$ cat src/rtl/tick_divider.sv
// tick_divider: runtime-programmable tick generator.
//
// Divides clk by a programmable ratio D. It produces a one-cycle `tick` once per D enabled
// cycles and a 50 % square wave `sq` that toggles on every tick. A new divisor is staged in a
// shadow register and swapped in on a terminal count, so a period never ends early.
//
// Optional feature macro: TICK_DIVIDER_CASCADE_EN. When it is defined, a cascade counter
// produces `slow_tick` once every SLOW_DIV ticks. When it is not defined, `slow_tick` is
// tied to 0 and the port list does not change.
//
// Ports:
//   clk       in   system clock, rising edge
//   rst_n     in   asynchronous active-low reset
//   en        in   count enable
//   clr       in   synchronous clear (highest priority)
//   div_load  in   request a divisor change
//   div_in    in   new divisor [CNT_W]; 0 is treated as 1
//   pending   out  a loaded divisor is waiting for the next terminal count
//   tick      out  one-cycle pulse per divisor period
//   sq        out  square wave, toggles on each tick
//   slow_tick out  one-cycle pulse every SLOW_DIV ticks (cascade build only)
module tick_divider #(
  parameter int unsigned CNT_W       = 19,
  parameter int unsigned DIV_DEFAULT = 500000,
  parameter int unsigned SLOW_W      = 7,
  parameter int unsigned SLOW_DIV    = 100
) (
  input  logic             clk,
  input  logic             rst_n,
  input  logic             en,
  input  logic             clr,
  input  logic             div_load,
  input  logic [CNT_W-1:0] div_in,
  output logic             pending,
  output logic             tick,
  output logic             sq,
  output logic             slow_tick
);

  localparam logic [CNT_W-1:0] DivReset = CNT_W'(DIV_DEFAULT);
  localparam logic [CNT_W-1:0] CntOne   = CNT_W'(1);

  logic [CNT_W-1:0] cnt_q, cnt_d;
  logic [CNT_W-1:0] div_act_q, div_act_d;  // divisor of the running period
  logic [CNT_W-1:0] div_sh_q, div_sh_d;    // staged divisor awaiting a swap
  logic             pending_q, pending_d;
  logic             tick_q, tick_d;
  logic             sq_q, sq_d;

  logic [CNT_W-1:0] div_clamped;
  logic             terminal;
  logic             tick_set;

  // A zero divisor would make the terminal count unreachable; treat it as 1.
  assign div_clamped = (div_in == '0) ? CntOne : div_in;

  // div_act_q is never 0, so the subtraction cannot underflow.
  assign terminal = (cnt_q == (div_act_q - CntOne));
  assign tick_set = ~clr & en & terminal;

  always_comb begin
    cnt_d     = cnt_q;
    div_act_d = div_act_q;
    div_sh_d  = div_sh_q;
    pending_d = pending_q;
    tick_d    = 1'b0;
    sq_d      = sq_q;

    if (clr) begin
      cnt_d = '0;
      sq_d  = 1'b0;
      if (pending_q) begin
        div_act_d = div_sh_q;
        pending_d = 1'b0;
      end
      // A load that coincides with clear applies immediately, since a new period starts anyway.
      if (div_load) begin
        div_act_d = div_clamped;
        div_sh_d  = div_clamped;
        pending_d = 1'b0;
      end
    end else begin
      if (en) begin
        if (terminal) begin
          cnt_d  = '0;
          tick_d = 1'b1;
          sq_d   = ~sq_q;
          if (pending_q) begin
            div_act_d = div_sh_q;
            pending_d = 1'b0;
          end
        end else begin
          cnt_d = cnt_q + CntOne;
        end
      end
      // A load after the swap above re-arms pending, so a load on the terminal-count edge
      // takes effect at the following terminal count.
      if (div_load) begin
        div_sh_d  = div_clamped;
        pending_d = 1'b1;
      end
    end
  end

  always_ff @(posedge clk or negedge rst_n) begin
    if (!rst_n) begin
      cnt_q     <= '0;
      div_act_q <= DivReset;
      div_sh_q  <= DivReset;
      pending_q <= 1'b0;
      tick_q    <= 1'b0;
      sq_q      <= 1'b0;
    end else begin
      cnt_q     <= cnt_d;
      div_act_q <= div_act_d;
      div_sh_q  <= div_sh_d;
      pending_q <= pending_d;
      tick_q    <= tick_d;
      sq_q      <= sq_d;
    end
  end

  assign pending = pending_q;
  assign tick    = tick_q;
  assign sq      = sq_q;

`ifdef TICK_DIVIDER_CASCADE_EN
  localparam logic [SLOW_W-1:0] SlowLast = SLOW_W'(SLOW_DIV - 1);
  localparam logic [SLOW_W-1:0] SlowOne  = SLOW_W'(1);

  logic [SLOW_W-1:0] slow_cnt_q, slow_cnt_d;
  logic              slow_tick_q, slow_tick_d;

  // Advances only on edges that set tick, so it inherits the enable stretching for free.
  always_comb begin
    slow_cnt_d  = slow_cnt_q;
    slow_tick_d = 1'b0;
    if (clr) begin
      slow_cnt_d = '0;
    end else if (tick_set) begin
      if (slow_cnt_q == SlowLast) begin
        slow_cnt_d  = '0;
        slow_tick_d = 1'b1;
      end else begin
        slow_cnt_d = slow_cnt_q + SlowOne;
      end
    end
  end

  always_ff @(posedge clk or negedge rst_n) begin
    if (!rst_n) begin
      slow_cnt_q  <= '0;
      slow_tick_q <= 1'b0;
    end else begin
      slow_cnt_q  <= slow_cnt_d;
      slow_tick_q <= slow_tick_d;
    end
  end

  assign slow_tick = slow_tick_q;
`else
  logic unused_tick_set;
  assign unused_tick_set = tick_set;

  // The cascade parameters stay referenced so both builds elaborate the same parameter set.
  assign slow_tick = 1'b0 & (SLOW_DIV == SLOW_W) & unused_tick_set;
`endif

endmodule

$ cat config.mk
export PLATFORM = ihp-sg13g2
export DESIGN_NAME = tick_divider
export DESIGN_NICKNAME = d
export VERILOG_FILES = /design/src/rtl/tick_divider.sv
export SDC_FILE = /design/constraint.sdc
export NUM_CORES = 1
export LEC_CHECK = 0
export ABC_CLOCK_PERIOD_IN_PS = 3920
export BUFFER_PORTS_ARGS = -buffer_cell sg13g2_buf_2
export CAP_MARGIN = 40
export CELL_PAD_IN_SITES_DETAIL_PLACEMENT = 1
export CELL_PAD_IN_SITES_GLOBAL_PLACEMENT = 2
export CORE_UTILIZATION = 44
export DETAILED_ROUTE_END_ITERATION = 6
export HOLD_SLACK_MARGIN = 0.12
export PLACE_DENSITY = 0.84
export REMOVE_ABC_BUFFERS = 1
export SYNTH_ARGS = -nofsm -noshare
export SYNTH_HDL_FRONTEND = slang
export SYNTH_SLANG_ARGS = --single-unit
$ cat constraint.sdc
create_clock -name clk -period 3.92 [get_ports clk]
set_input_delay 0.392 -clock clk [delete_from_list [all_inputs] [get_ports clk]]
set_output_delay 0.392 -clock clk [all_outputs]
set_load 0.05 [all_outputs]
==> run summary, run 1 <==
The logs give 0 for the count of final hold-check violations and 18400 µm for the wire length of the first global-routing pass. The worst reg2reg path depth was 11. The worst register-to-register path ends at div_act_q[17]. For this run the aggregate overflow at the end of global routing stands at 0. The tools report the endpoint of the most critical setup path as div_act_q[17]. The count of input and output buffers is 26. The fraction of the yosys area taken by sequential cells is 0.483, and the portion of the clock cycle consumed by the worst path in the final layout is 0.693.

The layout cell share with drive strength beyond 1 was 0.118; the number of CTS-inserted buffers was 17. Number of max-capacitance violations reported: 0. The largest single stage delay on the critical path is 0.38 ns. At the worst endpoint, the required time is 4.12 ns. The floorplan has 30 rows. After detailed routing, the wire length on Metal2 is 5850 µm.

At the later pin of the worst-skew pair, clock insertion delay measures 0.33 ns. The tools report the total count of max-transition violations in the final report as 0. The cell at the root of the clock tree was sg13g2_buf_4.

The half-perimeter wire length after placement was 8400 µm. The detailed router finished its first iteration with 132 violations. The final reports fail on max-fanout violations.

The logs give 0 for the post-CTS setup buffer count and 439 for the post-layout net count. After detailed routing, the total wire length is 11000 µm. Across all register-to-register paths, the minimum setup slack is 1.20 ns.

The layout-stage area growth over the synthesis result is 10.5%. Tracing the worst setup path back leads to its startpoint at div_act_q[5]. Among all stages on the critical path, the largest delay is contributed by sg13g2_nand4_1.

In the final timing run, aggregate negative setup slack is 0 ns. The setup path with the least slack is of type flop to flop. Wire segments on Metal4 add up to 42 µm in the final route.

For this run, design rule violations remaining after detail routing come to 0. The smallest clock period supported by the final layout is computed as 2.72 ns. Along the worst hold path, the cell count comes to 2. For the I/O pin count, the log shows 28.

The tools report the initial antenna violation count as 0. Once the clock tree was built, the resizer swapped 0 gates to a different size. The die area is 0.0233 mm². The total of warnings raised by yosys was 1. Grouping stages by cell kind, the critical path spends the most delay in simple AND/OR/NAND/NOR gates. The largest net degree at the start of global routing is 17, and the number of global-route vias before repair is 2962.

In this run the remaining antenna-violating nets after routing total 0. The congestion estimate from routability-driven global placement came to 0.491. The slew at the pin closest to its max-slew limit was 0.431 ns.

In this run, synthesis produced a sequential element count of 60. For the maximum root-to-sink buffer count, the log shows 2. Number of buffers and inverters on the critical path: 3.

After detailed placement, the design holds a cell count of 396. Setup repair after global routing left no endpoint under its margin. After detailed routing, the number of vias per cell comes to 6.47.

VDD sags by at most 2.97 mV. After synthesis the cells add up to 0.00609 mm². The number of max-fanout violations in the final report came out at 1. Before CTS, the worst setup slack after placement is 1.20 ns. From left edge to right edge, the die measures 153 µm.

The flow ran to the end, but the final reports show violations. The tools report the post-route non-filler standard cell count as 417. For the worst setup path, the data arrival time is 2.92 ns. Counting every sink on the clock net gives 60.

Tap insertion was completed with 0 tapcells. The first detailed-routing pass ran for 4 iterations. Clock-pin slew was measured on the worst setup and hold paths at 0.03 ns. Along the worst path, the maximum fanout reaches 8. The number of antenna diodes in the final layout is 0. Detailed routing placed a total of 5050 µm of wire on Metal3. After synthesis, the netlist uses 30 different library cells.

The run gives 0.0133 mm² as the core area. Category of the worst setup path capture point: a flop. The worst slew margin relative to its limit is 0.828. STA classifies the critical path startpoint as a flop.

Dividing the synthesized area by the synthesized cell count gives 16.7 µm². The tools report the aggregate global-route resource usage as 0.0687. Across the routed clock network, the largest skew measured is 0.00520 ns.

Walking the worst path, the cells encountered are nand2b_2, nor4_2, nand4_1, or4_1, nand4_1, nand4_1, nand2_1, buf_1, buf_1, buf_1, a22oi_1. Total number of cells along the worst setup path: 11. Instance count of the mapped netlist: 365. TritonCTS built the clock tree. The logs give 0.409 µW for the reported leakage power and 2698 for the overall via count from detail_route.

The H-tree generated during clock tree synthesis spans 4 levels. The average wire length per cell after detail routing came out at 26.3 µm. Static timing analysis puts the maximum clock frequency at 0.368 GHz.

The core occupancy in the finished layout came out at 0.506. The path category of the worst min-delay check is input port to flop. Effective utilization at floorplan: 0.458.

For the minimum setup slack in the final design, the log shows 1.20 ns. The startpoint identified for the worst register-to-register timing path is div_act_q[5]. In this run the power density over the cells is 231 mW/mm². The die span in y works out to 153 µm. Setup violations remaining at the end of the flow were counted as 0. For the number of buffers added to fix hold violations after cts, the log shows 0.
==> routing by layer <==
layer	share of wire	global-route usage
Metal5	0.0016	0
Metal4	0.0038	0
Metal3	0.46	0.110
Metal2	0.53	0.172
==> metrics by stage <==
stage / instance area [µm²] / hold slack [ns] / power (µW)
after global placement: 6310 / 0.294 / 1070
after CTS: 6730 / 0.199 / 1570
after detailed placement: 6310 / 0.296 / 1070
final: 6730 / 0.212 / 1560
after floorplan: 5900 / 0.272 / 1010
after global routing: 6730 / 0.180 / 1620
==> final cells by class <==
type / instances / area (µm²)
repair buffers: 50 / 410
clock buffers: 17 / 392
inverters: 22 / 120
fillers: 883 / 6560
tie cells: 1 / 7.26
multi-input cells: 263 / 2840
clock inverters: 4 / 21.8
flip-flops and latches: 60 / 2940
==> worst min-delay path by stage <==
stage	to	startpoint
global placement	div_act_q[17]	div_act_q[17]
finish	div_sh_q[8]	div_in[8]
floorplan	div_act_q[17]	div_act_q[17]
CTS	div_sh_q[16]	div_in[16]
detailed placement	div_act_q[17]	div_act_q[17]
global route	div_sh_q[16]	div_in[16]
==> layout by cell type (no fill, tap or decap) <==
master,n
sg13g2_dfrbpq_1,60
sg13g2_nor2_1,37
sg13g2_inv_1,26
sg13g2_buf_2,26
sg13g2_buf_1,24
sg13g2_nand2_1,21
sg13g2_o21ai_1,21
sg13g2_xnor2_1,20
sg13g2_xor2_1,19
sg13g2_a22oi_1,19
sg13g2_buf_8,16
sg13g2_nand4_1,15
sg13g2_nand2b_1,14
sg13g2_mux2_1,14
sg13g2_a21oi_1,13
sg13g2_nor2b_1,10
sg13g2_nor3_1,9
sg13g2_nor4_1,9
sg13g2_or2_1,7
sg13g2_nand3_1,7
sg13g2_a21o_1,5
sg13g2_and2_1,5
sg13g2_and3_1,4
sg13g2_nor4_2,4
sg13g2_or4_1,3
sg13g2_a221oi_1,3
sg13g2_nand2b_2,2
sg13g2_and4_1,2
sg13g2_tielo,1
sg13g2_buf_4,1
==> synthesized netlist by cell type (all sizes together) <==
library cell  count  share of area
a21oi            13          0.019
mux2             14          0.042
nor3              9          0.013
or4               3         0.0072
a221oi            3         0.0072
inv              22          0.020
nand3             7          0.010
a21o              5          0.010
nor2             37          0.044
dfrbpq           60           0.48
and3              4         0.0083
nor2b            10          0.015
or2               7          0.010
and4              2         0.0048
tielo             1         0.0012
o21ai            21          0.031
nand2            21          0.025
nand2b           16          0.026
and2              5         0.0075
nor4             13          0.030
nand4            15          0.027
buf              19          0.030
a22oi            19          0.034
xnor2            20          0.048
xor2             19          0.045
==> state kept, by name, indices dropped and copies added, names as in the netlist <==
name / count
cnt_q: 19
div_act_q: 19
div_sh_q: 19
pending: 1
sq: 1
tick: 1
==> report_power, final <==
part	switching [µW]	internal [µW]	total (µW)
registers	36.2	878	915
clock network	179	310	489
logic	82.3	70.7	153
total	298	1260	1560
==> cells by family after synthesis <==
family,count (synthesis),share of synthesized area
other,1,0.00119
DFF,60,0.483
muxes,14,0.0417
and+or+nand+nor,149,0.229
xor gates and xnor gates,39,0.0930
AOI/OAI and AO/OA,61,0.102
buffers and inverters,41,0.0498
==> worst register-to-register path: stages, from the launching register on <==
cell,delay [ns]
sg13g2_dfrbpq_1,0.26
sg13g2_nand2b_2,0.11
sg13g2_nor4_2,0.32
sg13g2_nand4_1,0.30
sg13g2_or4_1,0.22
sg13g2_nand4_1,0.07
sg13g2_nand4_1,0.38
sg13g2_nand2_1,0.26
sg13g2_buf_1,0.20
sg13g2_buf_1,0.19
sg13g2_buf_1,0.19
sg13g2_a22oi_1,0.09
Note: power is estimated with default switching activity, not from simulation.
==> inputs of run 2 (changes only) <==
--- a/config.mk
+++ b/config.mk
@@ -5,15 +5,15 @@
 export SDC_FILE = /design/constraint.sdc
 export NUM_CORES = 1
 export LEC_CHECK = 0
-export ABC_CLOCK_PERIOD_IN_PS = 3920
+export ABC_CLOCK_PERIOD_IN_PS = 2800
 export BUFFER_PORTS_ARGS = -buffer_cell sg13g2_buf_2
 export CAP_MARGIN = 40
 export CELL_PAD_IN_SITES_DETAIL_PLACEMENT = 1
 export CELL_PAD_IN_SITES_GLOBAL_PLACEMENT = 2
-export CORE_UTILIZATION = 44
+export CORE_UTILIZATION = 41
 export DETAILED_ROUTE_END_ITERATION = 6
 export HOLD_SLACK_MARGIN = 0.12
-export PLACE_DENSITY = 0.84
+export PLACE_DENSITY = 0.79
 export REMOVE_ABC_BUFFERS = 1
 export SYNTH_ARGS = -nofsm -noshare
 export SYNTH_HDL_FRONTEND = slang
==> constraint.sdc (replaced) <==
create_clock -name clk -period 2.8 [get_ports clk]
set_input_delay 0.28 -clock clk [delete_from_list [all_inputs] [get_ports clk]]
set_output_delay 0.28 -clock clk [all_outputs]
set_load 0.05 [all_outputs]
==> run summary, run 2 (synthesized netlist as in run 1, its figures left out) <==
The post-CTS setup buffer count is 0 (unchanged), and the reg-to-reg setup timing slack is 0.55 ns (-0.66 ns). The post-placement cell count is 397 (+0.25%), and the count of cells resized by post-cts repair is 0 (unchanged). The reported leakage power was 0.458 µW (+12%). The tools report the tightest hold margin as 0.155 ns (-0.0571 ns). Setup repair after global routing left no endpoint under its margin. Number of max-fanout violations in the final report: 1 (unchanged). The number of clock sinks was 60 (unchanged).

The tools report the worst setup timing slack at the placement stage as 0.550 ns (-0.655 ns). The number of max-capacitance violations reported came out at 0 (unchanged). Largest net degree at the start of global routing: 17 (unchanged). Half-perimeter wire length after placement: 8620 µm (+2.6%).

The tools report the die area as 0.0246 mm² (+5.6%). The DRC violations left was 0 (unchanged); the slew at the pin closest to its max-slew limit was 0.351 ns (-0.0800 ns). The initial antenna violation count is 0 (unchanged), and the number of rows in the core area is 31 (+3.3%). TritonCTS built the clock tree. The required time of the critical path was 3.00 ns (-1.12 ns); the Metal2 routing resource usage after global routing was 0.170 (-0.00260). The I/O pin count came out at 28 (unchanged). The area growth from synthesis to layout is 12.6%. The count of final hold-check violations is 0 (unchanged), and the fill cell instance count of the final layout is 962 (+8.9%). The tools report the number of CTS-inserted buffers as 17 (unchanged).

The logs give 0 (unchanged) for the remaining global-route overflow and 4 (unchanged) for the number of optimization iterations in the first detailed-route pass. The clock slew at the register clock pins of the worst setup and hold paths was 0.03 ns (about the same); the final setup violation count was 0 (unchanged). The number of diodes came out at 0 (unchanged). The final weighted congestion in routability-driven placement came out at 0.481 (-2.0%). Count of input and output buffers: 26 (unchanged).

The largest registers in the layout are cnt_q: 19 flops, div_act_q: 19 flops, div_sh_q: 19 flops. The portion of the clock cycle consumed by the worst path in the final layout works out to 0.805 (+0.112). The library cells used most frequently in the layout, excluding fill and tap cells, are sg13g2_dfrbpq_1, sg13g2_nor2_1, sg13g2_buf_2. The worst setup path is launched from a flop. The number of global-route vias before repair was 3010 (+1.6%); the post-detailed-routing wire length was 11200 µm (+2.5%).

The average wire length per cell after detail routing came out at 26.4 µm (+0.53%). The logs give 425 (+1.9%) for the post-route non-filler standard cell count and 0 ns (unchanged) for the final setup TNS. The clock latency at the later pin of the worst-skew pair was 0.33 ns (about the same); the core area was 0.0142 mm² (+7.1%). The layout cell share with drive strength beyond 1 was 0.118 (+0.000141). The routed wire length on Metal4 is 77 µm (+83%), and the core occupancy in the finished layout is 0.481 (-0.0251). The number of well taps was 0 (unchanged); the minimum setup slack in the final design was 0.547 ns (-0.656 ns). The maximum operating frequency was 0.444 GHz (+21%). The logs give 447 (+1.8%) for the post-layout net count and 4 (unchanged) for the CTS H-tree depth.

The power density of the placed cells works out to 317 mW/mm² (+37%). Category of the worst setup path capture point: a flop. The flow ran to the end, but the final reports show violations. The ratio of routed vias to standard cells works out to 6.34 (-2.0%). In this run the most used layer during global routing was Metal2. The tools report the critical path arrival as 2.45 ns (-0.47 ns). The wire length of the first global-routing pass was 18800 µm (+2.1%); the initial DRC count was 122 (-7.6%). The tools report the aggregate global-route resource usage as 0.0674 (-0.00134).

Cell at the root of the clock tree: sg13g2_buf_4. The run gives 0 (unchanged) as the total count of max-transition violations in the final report. The overall via count from detail_route is 2694 (-0.15%), and the minimum period implied by the final worst setup slack is 2.25 ns (-0.464 ns). The setup path with the least slack is of type flop to flop. The library cell used most frequently in the layout, excluding fill and tap cells, is sg13g2_dfrbpq_1.

The width of the die was 157 µm (+2.8%); the wire length on Metal3 was 4880 µm (-3.3%). The maximum root-to-sink buffer count is 2 (unchanged). The final reports fail on max-fanout violations.

The global routing usage on Metal3 is 0.107 (-0.00344), and the worst slew margin relative to its limit is 0.860 (+0.0319). The run gives 0 (unchanged) as the final antenna-violating net count. The peak fanout along the critical path came out at 8 (unchanged). The tools report the final setup skew as 0.00718 ns (+0.00198 ns). Global-route track usage on Metal4: 0 (unchanged).

Path category of the worst min-delay check: input port to flop. The die span in y is 157 µm (+2.8%). The worst vdd rail ir drop was 14.2 mV (+380%); the Metal2 wire length was 6270 µm (+7.2%). The effective utilization at floorplan came out at 0.428 (-0.0306).
==> run 2: cell types whose count changed in the layout (fill, tap and decap cells not counted), sizes merged <==
cell and change:
buf +1, dlygate4sd3 +7
==> run 2: layout make-up <==
| type | instances | area, µm² | area share |
|---|---|---|---|
| multi-input combinational | 263 | 2840 | 0.414 |
| inverter | 22 | 120 | 0.0175 |
| clock inverter | 4 | 21.8 | 0.00318 |
| sequential | 60 | 2940 | 0.429 |
| tie | 1 | 7.26 | 0.00106 |
| timing repair buffer | 58 | 533 | 0.0779 |
| clock buffer | 17 | 392 | 0.0572 |
==> run 2: final timing paths <==
kind,end,startpoint,cells past startpoint
min in group asynchronous,sq,rst_n,1
max,div_act_q[17],div_act_q[7],11
max in group asynchronous,div_act_q[17],rst_n,4
min reg2reg,div_act_q[17],div_act_q[17],2
min,pending,clr,2
max reg2reg,div_act_q[17],div_act_q[7],11
==> run 2: per-stage QoR <==
stage	total power [µW]	instance area (µm²)
after floorplan	1420	5900
after global placement	1500	6320
after detailed placement	1500	6320
after CTS	2190	6850
after global routing	2270	6850
final	2170	6850
==> run 2: power breakdown <==
| part | internal [µW] | switching [µW] |
|---|---|---|
| Combinational | 104 | 116 |
| Sequential | 1230 | 49.1 |
| Clock | 433 | 240 |
| Total | 1770 | 405 |
==> run 2: critical path, stage by stage, from the launching register on <==
cell and delay [ns]:
sg13g2_dfrbpq_1 0.23, sg13g2_nand2b_2 0.16, sg13g2_nor4_2 0.32, sg13g2_nand4_1 0.29, sg13g2_or4_1 0.21, sg13g2_nand4_1 0.06, sg13g2_nand4_1 0.10, sg13g2_buf_1 0.17
sg13g2_nand2_1 0.15, sg13g2_buf_1 0.15, sg13g2_buf_1 0.18, sg13g2_a22oi_1 0.10
==> run 2: metal layers <==
metal   part of all wire  vias to the layer above
Metal4            0.0069                        0
Metal2              0.56                     1252
Metal5                 0                        -
Metal3              0.43                       14
Metal1                 -                     1428
==> run 2: what timing repair did <==
action	in CTS	in global routing
hold buffers	7	0
setup endpoints to repair	0	0
hold endpoints to repair	7	0
==> inputs of run 3 (changes only) <==
--- a/config.mk
+++ b/config.mk
@@ -5,15 +5,15 @@
 export SDC_FILE = /design/constraint.sdc
 export NUM_CORES = 1
 export LEC_CHECK = 0
-export ABC_CLOCK_PERIOD_IN_PS = 2800
+export ABC_CLOCK_PERIOD_IN_PS = 2000
 export BUFFER_PORTS_ARGS = -buffer_cell sg13g2_buf_2
 export CAP_MARGIN = 40
 export CELL_PAD_IN_SITES_DETAIL_PLACEMENT = 1
 export CELL_PAD_IN_SITES_GLOBAL_PLACEMENT = 2
-export CORE_UTILIZATION = 41
+export CORE_UTILIZATION = 37
 export DETAILED_ROUTE_END_ITERATION = 6
 export HOLD_SLACK_MARGIN = 0.12
-export PLACE_DENSITY = 0.79
+export PLACE_DENSITY = 0.75
 export REMOVE_ABC_BUFFERS = 1
 export SYNTH_ARGS = -nofsm -noshare
 export SYNTH_HDL_FRONTEND = slang
==> constraint.sdc (replaced) <==
create_clock -name clk -period 2 [get_ports clk]
set_input_delay 0.2 -clock clk [delete_from_list [all_inputs] [get_ports clk]]
set_output_delay 0.2 -clock clk [all_outputs]
set_load 0.05 [all_outputs]
==> run summary, run 3 (synthesized netlist as in run 1, its figures left out) <==
The run finished, with violations left. The checks that failed: max-fanout violations. The worst reg2reg path depth came out at 12 (+1). Number of rows in the core area: 33 (+6.5%). The logs give 0.497 (+3.3%) for the final weighted congestion in routability-driven placement and 0.0647 (-0.00265) for the aggregate global-route resource usage.

The core area is 0.0159 mm² (+12%). The average wire length per cell after detail routing is 26.0 µm (-1.5%), and the critical path arrival is 2.07 ns (-0.38 ns). In the final layout, the registers with the most flip-flops are cnt_q: 19 flops, div_act_q: 19 flops, div_sh_q: 19 flops. The number of global-route vias before repair is 3075 (+2.2%). For the DRC violations left, the log shows 0 (unchanged). The number of max-capacitance violations reported is 0 (unchanged), and the post-route non-filler standard cell count is 457 (+7.5%). The most frequent standard cell in the layout excluding fill and tap cells was sg13g2_dfrbpq_1. Initial antenna violation count: 0 (unchanged).

The critical path is of the flop to flop type. The minimum period implied by the final worst setup slack was 1.87 ns (-0.379 ns); the final setup violation count was 0 (unchanged). The clock slew at the register clock pins of the worst setup and hold paths works out to 0.03 ns (about the same). Setup repair after global routing could not meet its margin everywhere.

The worst slew margin relative to its limit came out at 0.902 (+0.0425). The reg-to-reg setup timing slack is 0.13 ns (-0.42 ns). The die span in y came out at 163 µm (+4.1%).

Leaving out fill and tap cells, the most frequent cells in the layout are sg13g2_dfrbpq_1, sg13g2_nor2_1, sg13g2_buf_1. The reported leakage power is 0.543 µW (+19%), and the worst vdd rail ir drop is 5.94 mV (-58%). The half-perimeter wire length after placement came out at 8970 µm (+4.1%).

Category of the worst setup path capture point: a flop. The tools report the cell area after placement as 0.00644 mm² (+1.8%). Startpoint kind of the worst setup timing path: a flop. Power density of the placed cells: 426 mW/mm² (+34%).

TritonCTS built the clock tree. The logs give 0 (unchanged) for the number of diodes and 2 (unchanged) for the maximum root-to-sink buffer count. The tools report the final antenna-violating net count as 0 (unchanged).

Endpoint of the most critical setup path: div_act_q[0]. The layout cell share with drive strength beyond 1 was 0.142 (+0.0246); the effective utilization at floorplan was 0.382 (-0.0456). The tools report the I/O pin count as 28 (unchanged). The number of cells on the worst hold path is 3 (+1), and the number of max-fanout violations in the final report is 1 (unchanged).

The logs give 0 (unchanged) for the number of well taps and 4 (unchanged) for the CTS H-tree depth. Post-placement cell count: 408 (+2.8%). Number of CTS-inserted buffers: 17 (unchanged). The ratio of routed vias to standard cells was 6.14 (-3.1%). The source of the critical timing path is div_act_q[3]. The endpoint identified for the worst register-to-register timing path is div_act_q[0]. The number of optimization iterations in the first detailed-route pass was 4 (unchanged).

The core occupancy in the finished layout was 0.459 (-0.0222). The tools report the final setup skew as 0.00516 ns (-0.00203 ns). For the die area, the log shows 0.0266 mm² (+8.3%). The area growth from synthesis to layout is 20.2%. The maximum operating frequency was 0.533 GHz (+20%); the peak fanout along the critical path was 5 (-3).

The portion of the clock cycle consumed by the worst path in the final layout is 0.937 (+0.133). In this run the worst hold path is classified as input port to flop. Cell at the root of the clock tree: sg13g2_buf_4. The wire length of the first global-routing pass is 19600 µm (+4.2%), and the total area of multi-input combinational cells is 0.00287 mm² (+1.2%). The width of the die is 163 µm (+4.1%), and the final setup TNS is 0 ns (unchanged). The count of input and output buffers came out at 26 (unchanged).

The logs give 0 (unchanged) for the total count of max-transition violations in the final report and 11900 µm (+5.9%) for the post-detailed-routing wire length. The overall via count from detail_route came out at 2806 (+4.2%). The number of clock sinks came out at 60 (unchanged).

The logs give 0.00731 mm² (+6.8%) for the post-route cell area and 2.19 ns (-0.81 ns) for the required time of the critical path. The largest net degree at the start of global routing came out at 17 (unchanged). The startpoint identified for the worst register-to-register timing path is div_act_q[3]. The sequential cell area is 0.00294 mm² (+0.12%).

The clock latency at the later pin of the worst-skew pair was 0.33 ns (about the same). The fill cell instance count of the final layout was 1071 (+11%). The run gives 479 (+7.2%) as the post-layout net count. The run gives 0 (unchanged) as the remaining global-route overflow. The slew at the pin closest to its max-slew limit is 0.245 ns (-0.107 ns). Count of final hold-check violations: 0 (unchanged). The initial DRC count came out at 170 (+39%).
[run 3: changes by cell type in the layout (fill, tap and decap cells not counted), sizes merged]
| cell | delta |
|---|---|
| buf | +19 |
| dlygate4sd3 | +13 |
[run 3: metrics by stage]
| stage | hold slack, ns | worst slack [ns] | total power (µW) |
|---|---|---|---|
| CTS | 0.147 | 0.00519 | 3120 |
| detailed placement | 0.295 | -0.0971 | 2120 |
| global route | 0.148 | -0.00344 | 3250 |
| finish | 0.159 | 0.125 | 3110 |
| global placement | 0.292 | 0.0821 | 2110 |
| floorplan | 0.256 | -0.0448 | 1990 |
[run 3: what timing repair did]
action                                  4_1_cts  5_1_grt
endpoints found under the setup margin        8       34
hold buffers                                 20        0
hold endpoints to repair                     22        0
gates resized for setup                       2       13
pin swaps                                     3        6
setup buffers                                 4        4
[run 3: worst min path at each step]
stage	start	to
finish	div_in[0]	div_sh_q[0]
CTS	div_in[0]	div_sh_q[0]
global placement	div_act_q[17]	div_act_q[17]
floorplan	clr	pending
global route	div_in[0]	div_sh_q[0]
detailed placement	div_sh_q[13]	div_sh_q[13]
[run 3: layout make-up]
class | instances | area share
tie | 1 | 0.000993
timing repair buffer | 90 | 0.131
clock inverter | 4 | 0.00298
sequential | 60 | 0.402
multi-input combinational | 263 | 0.392
inverter | 22 | 0.0164
clock buffer | 17 | 0.0536
[run 3: worst max-delay path: stages (launching register included)]
cell and delay [ns]:
sg13g2_dfrbpq_2 0.20, sg13g2_or4_1 0.29, sg13g2_buf_2 0.11, sg13g2_nor4_2 0.15, sg13g2_buf_2 0.14, sg13g2_nand2_1 0.07, sg13g2_xnor2_1 0.08, sg13g2_a21o_1 0.12
sg13g2_nand4_1 0.15, sg13g2_buf_1 0.12, sg13g2_buf_1 0.13, sg13g2_nor3_1 0.13, sg13g2_a221oi_1 0.06
[run 3: routing by layer]
| layer | global-route usage | wire [µm] | vias up |
|---|---|---|---|
| Metal5 | 0 | 0 | - |
| Metal4 | 0 | 71 | 0 |
| Metal3 | 0.0991 | 5090 | 20 |
| Metal2 | 0.167 | 6730 | 1295 |
| Metal1 | - | - | 1491 |
[run 3: where the power goes]
group          total, µW  switching, µW  internal [µW]
registers           1790           63.7           1720
clock network        972            365            607
logic                354            179            176
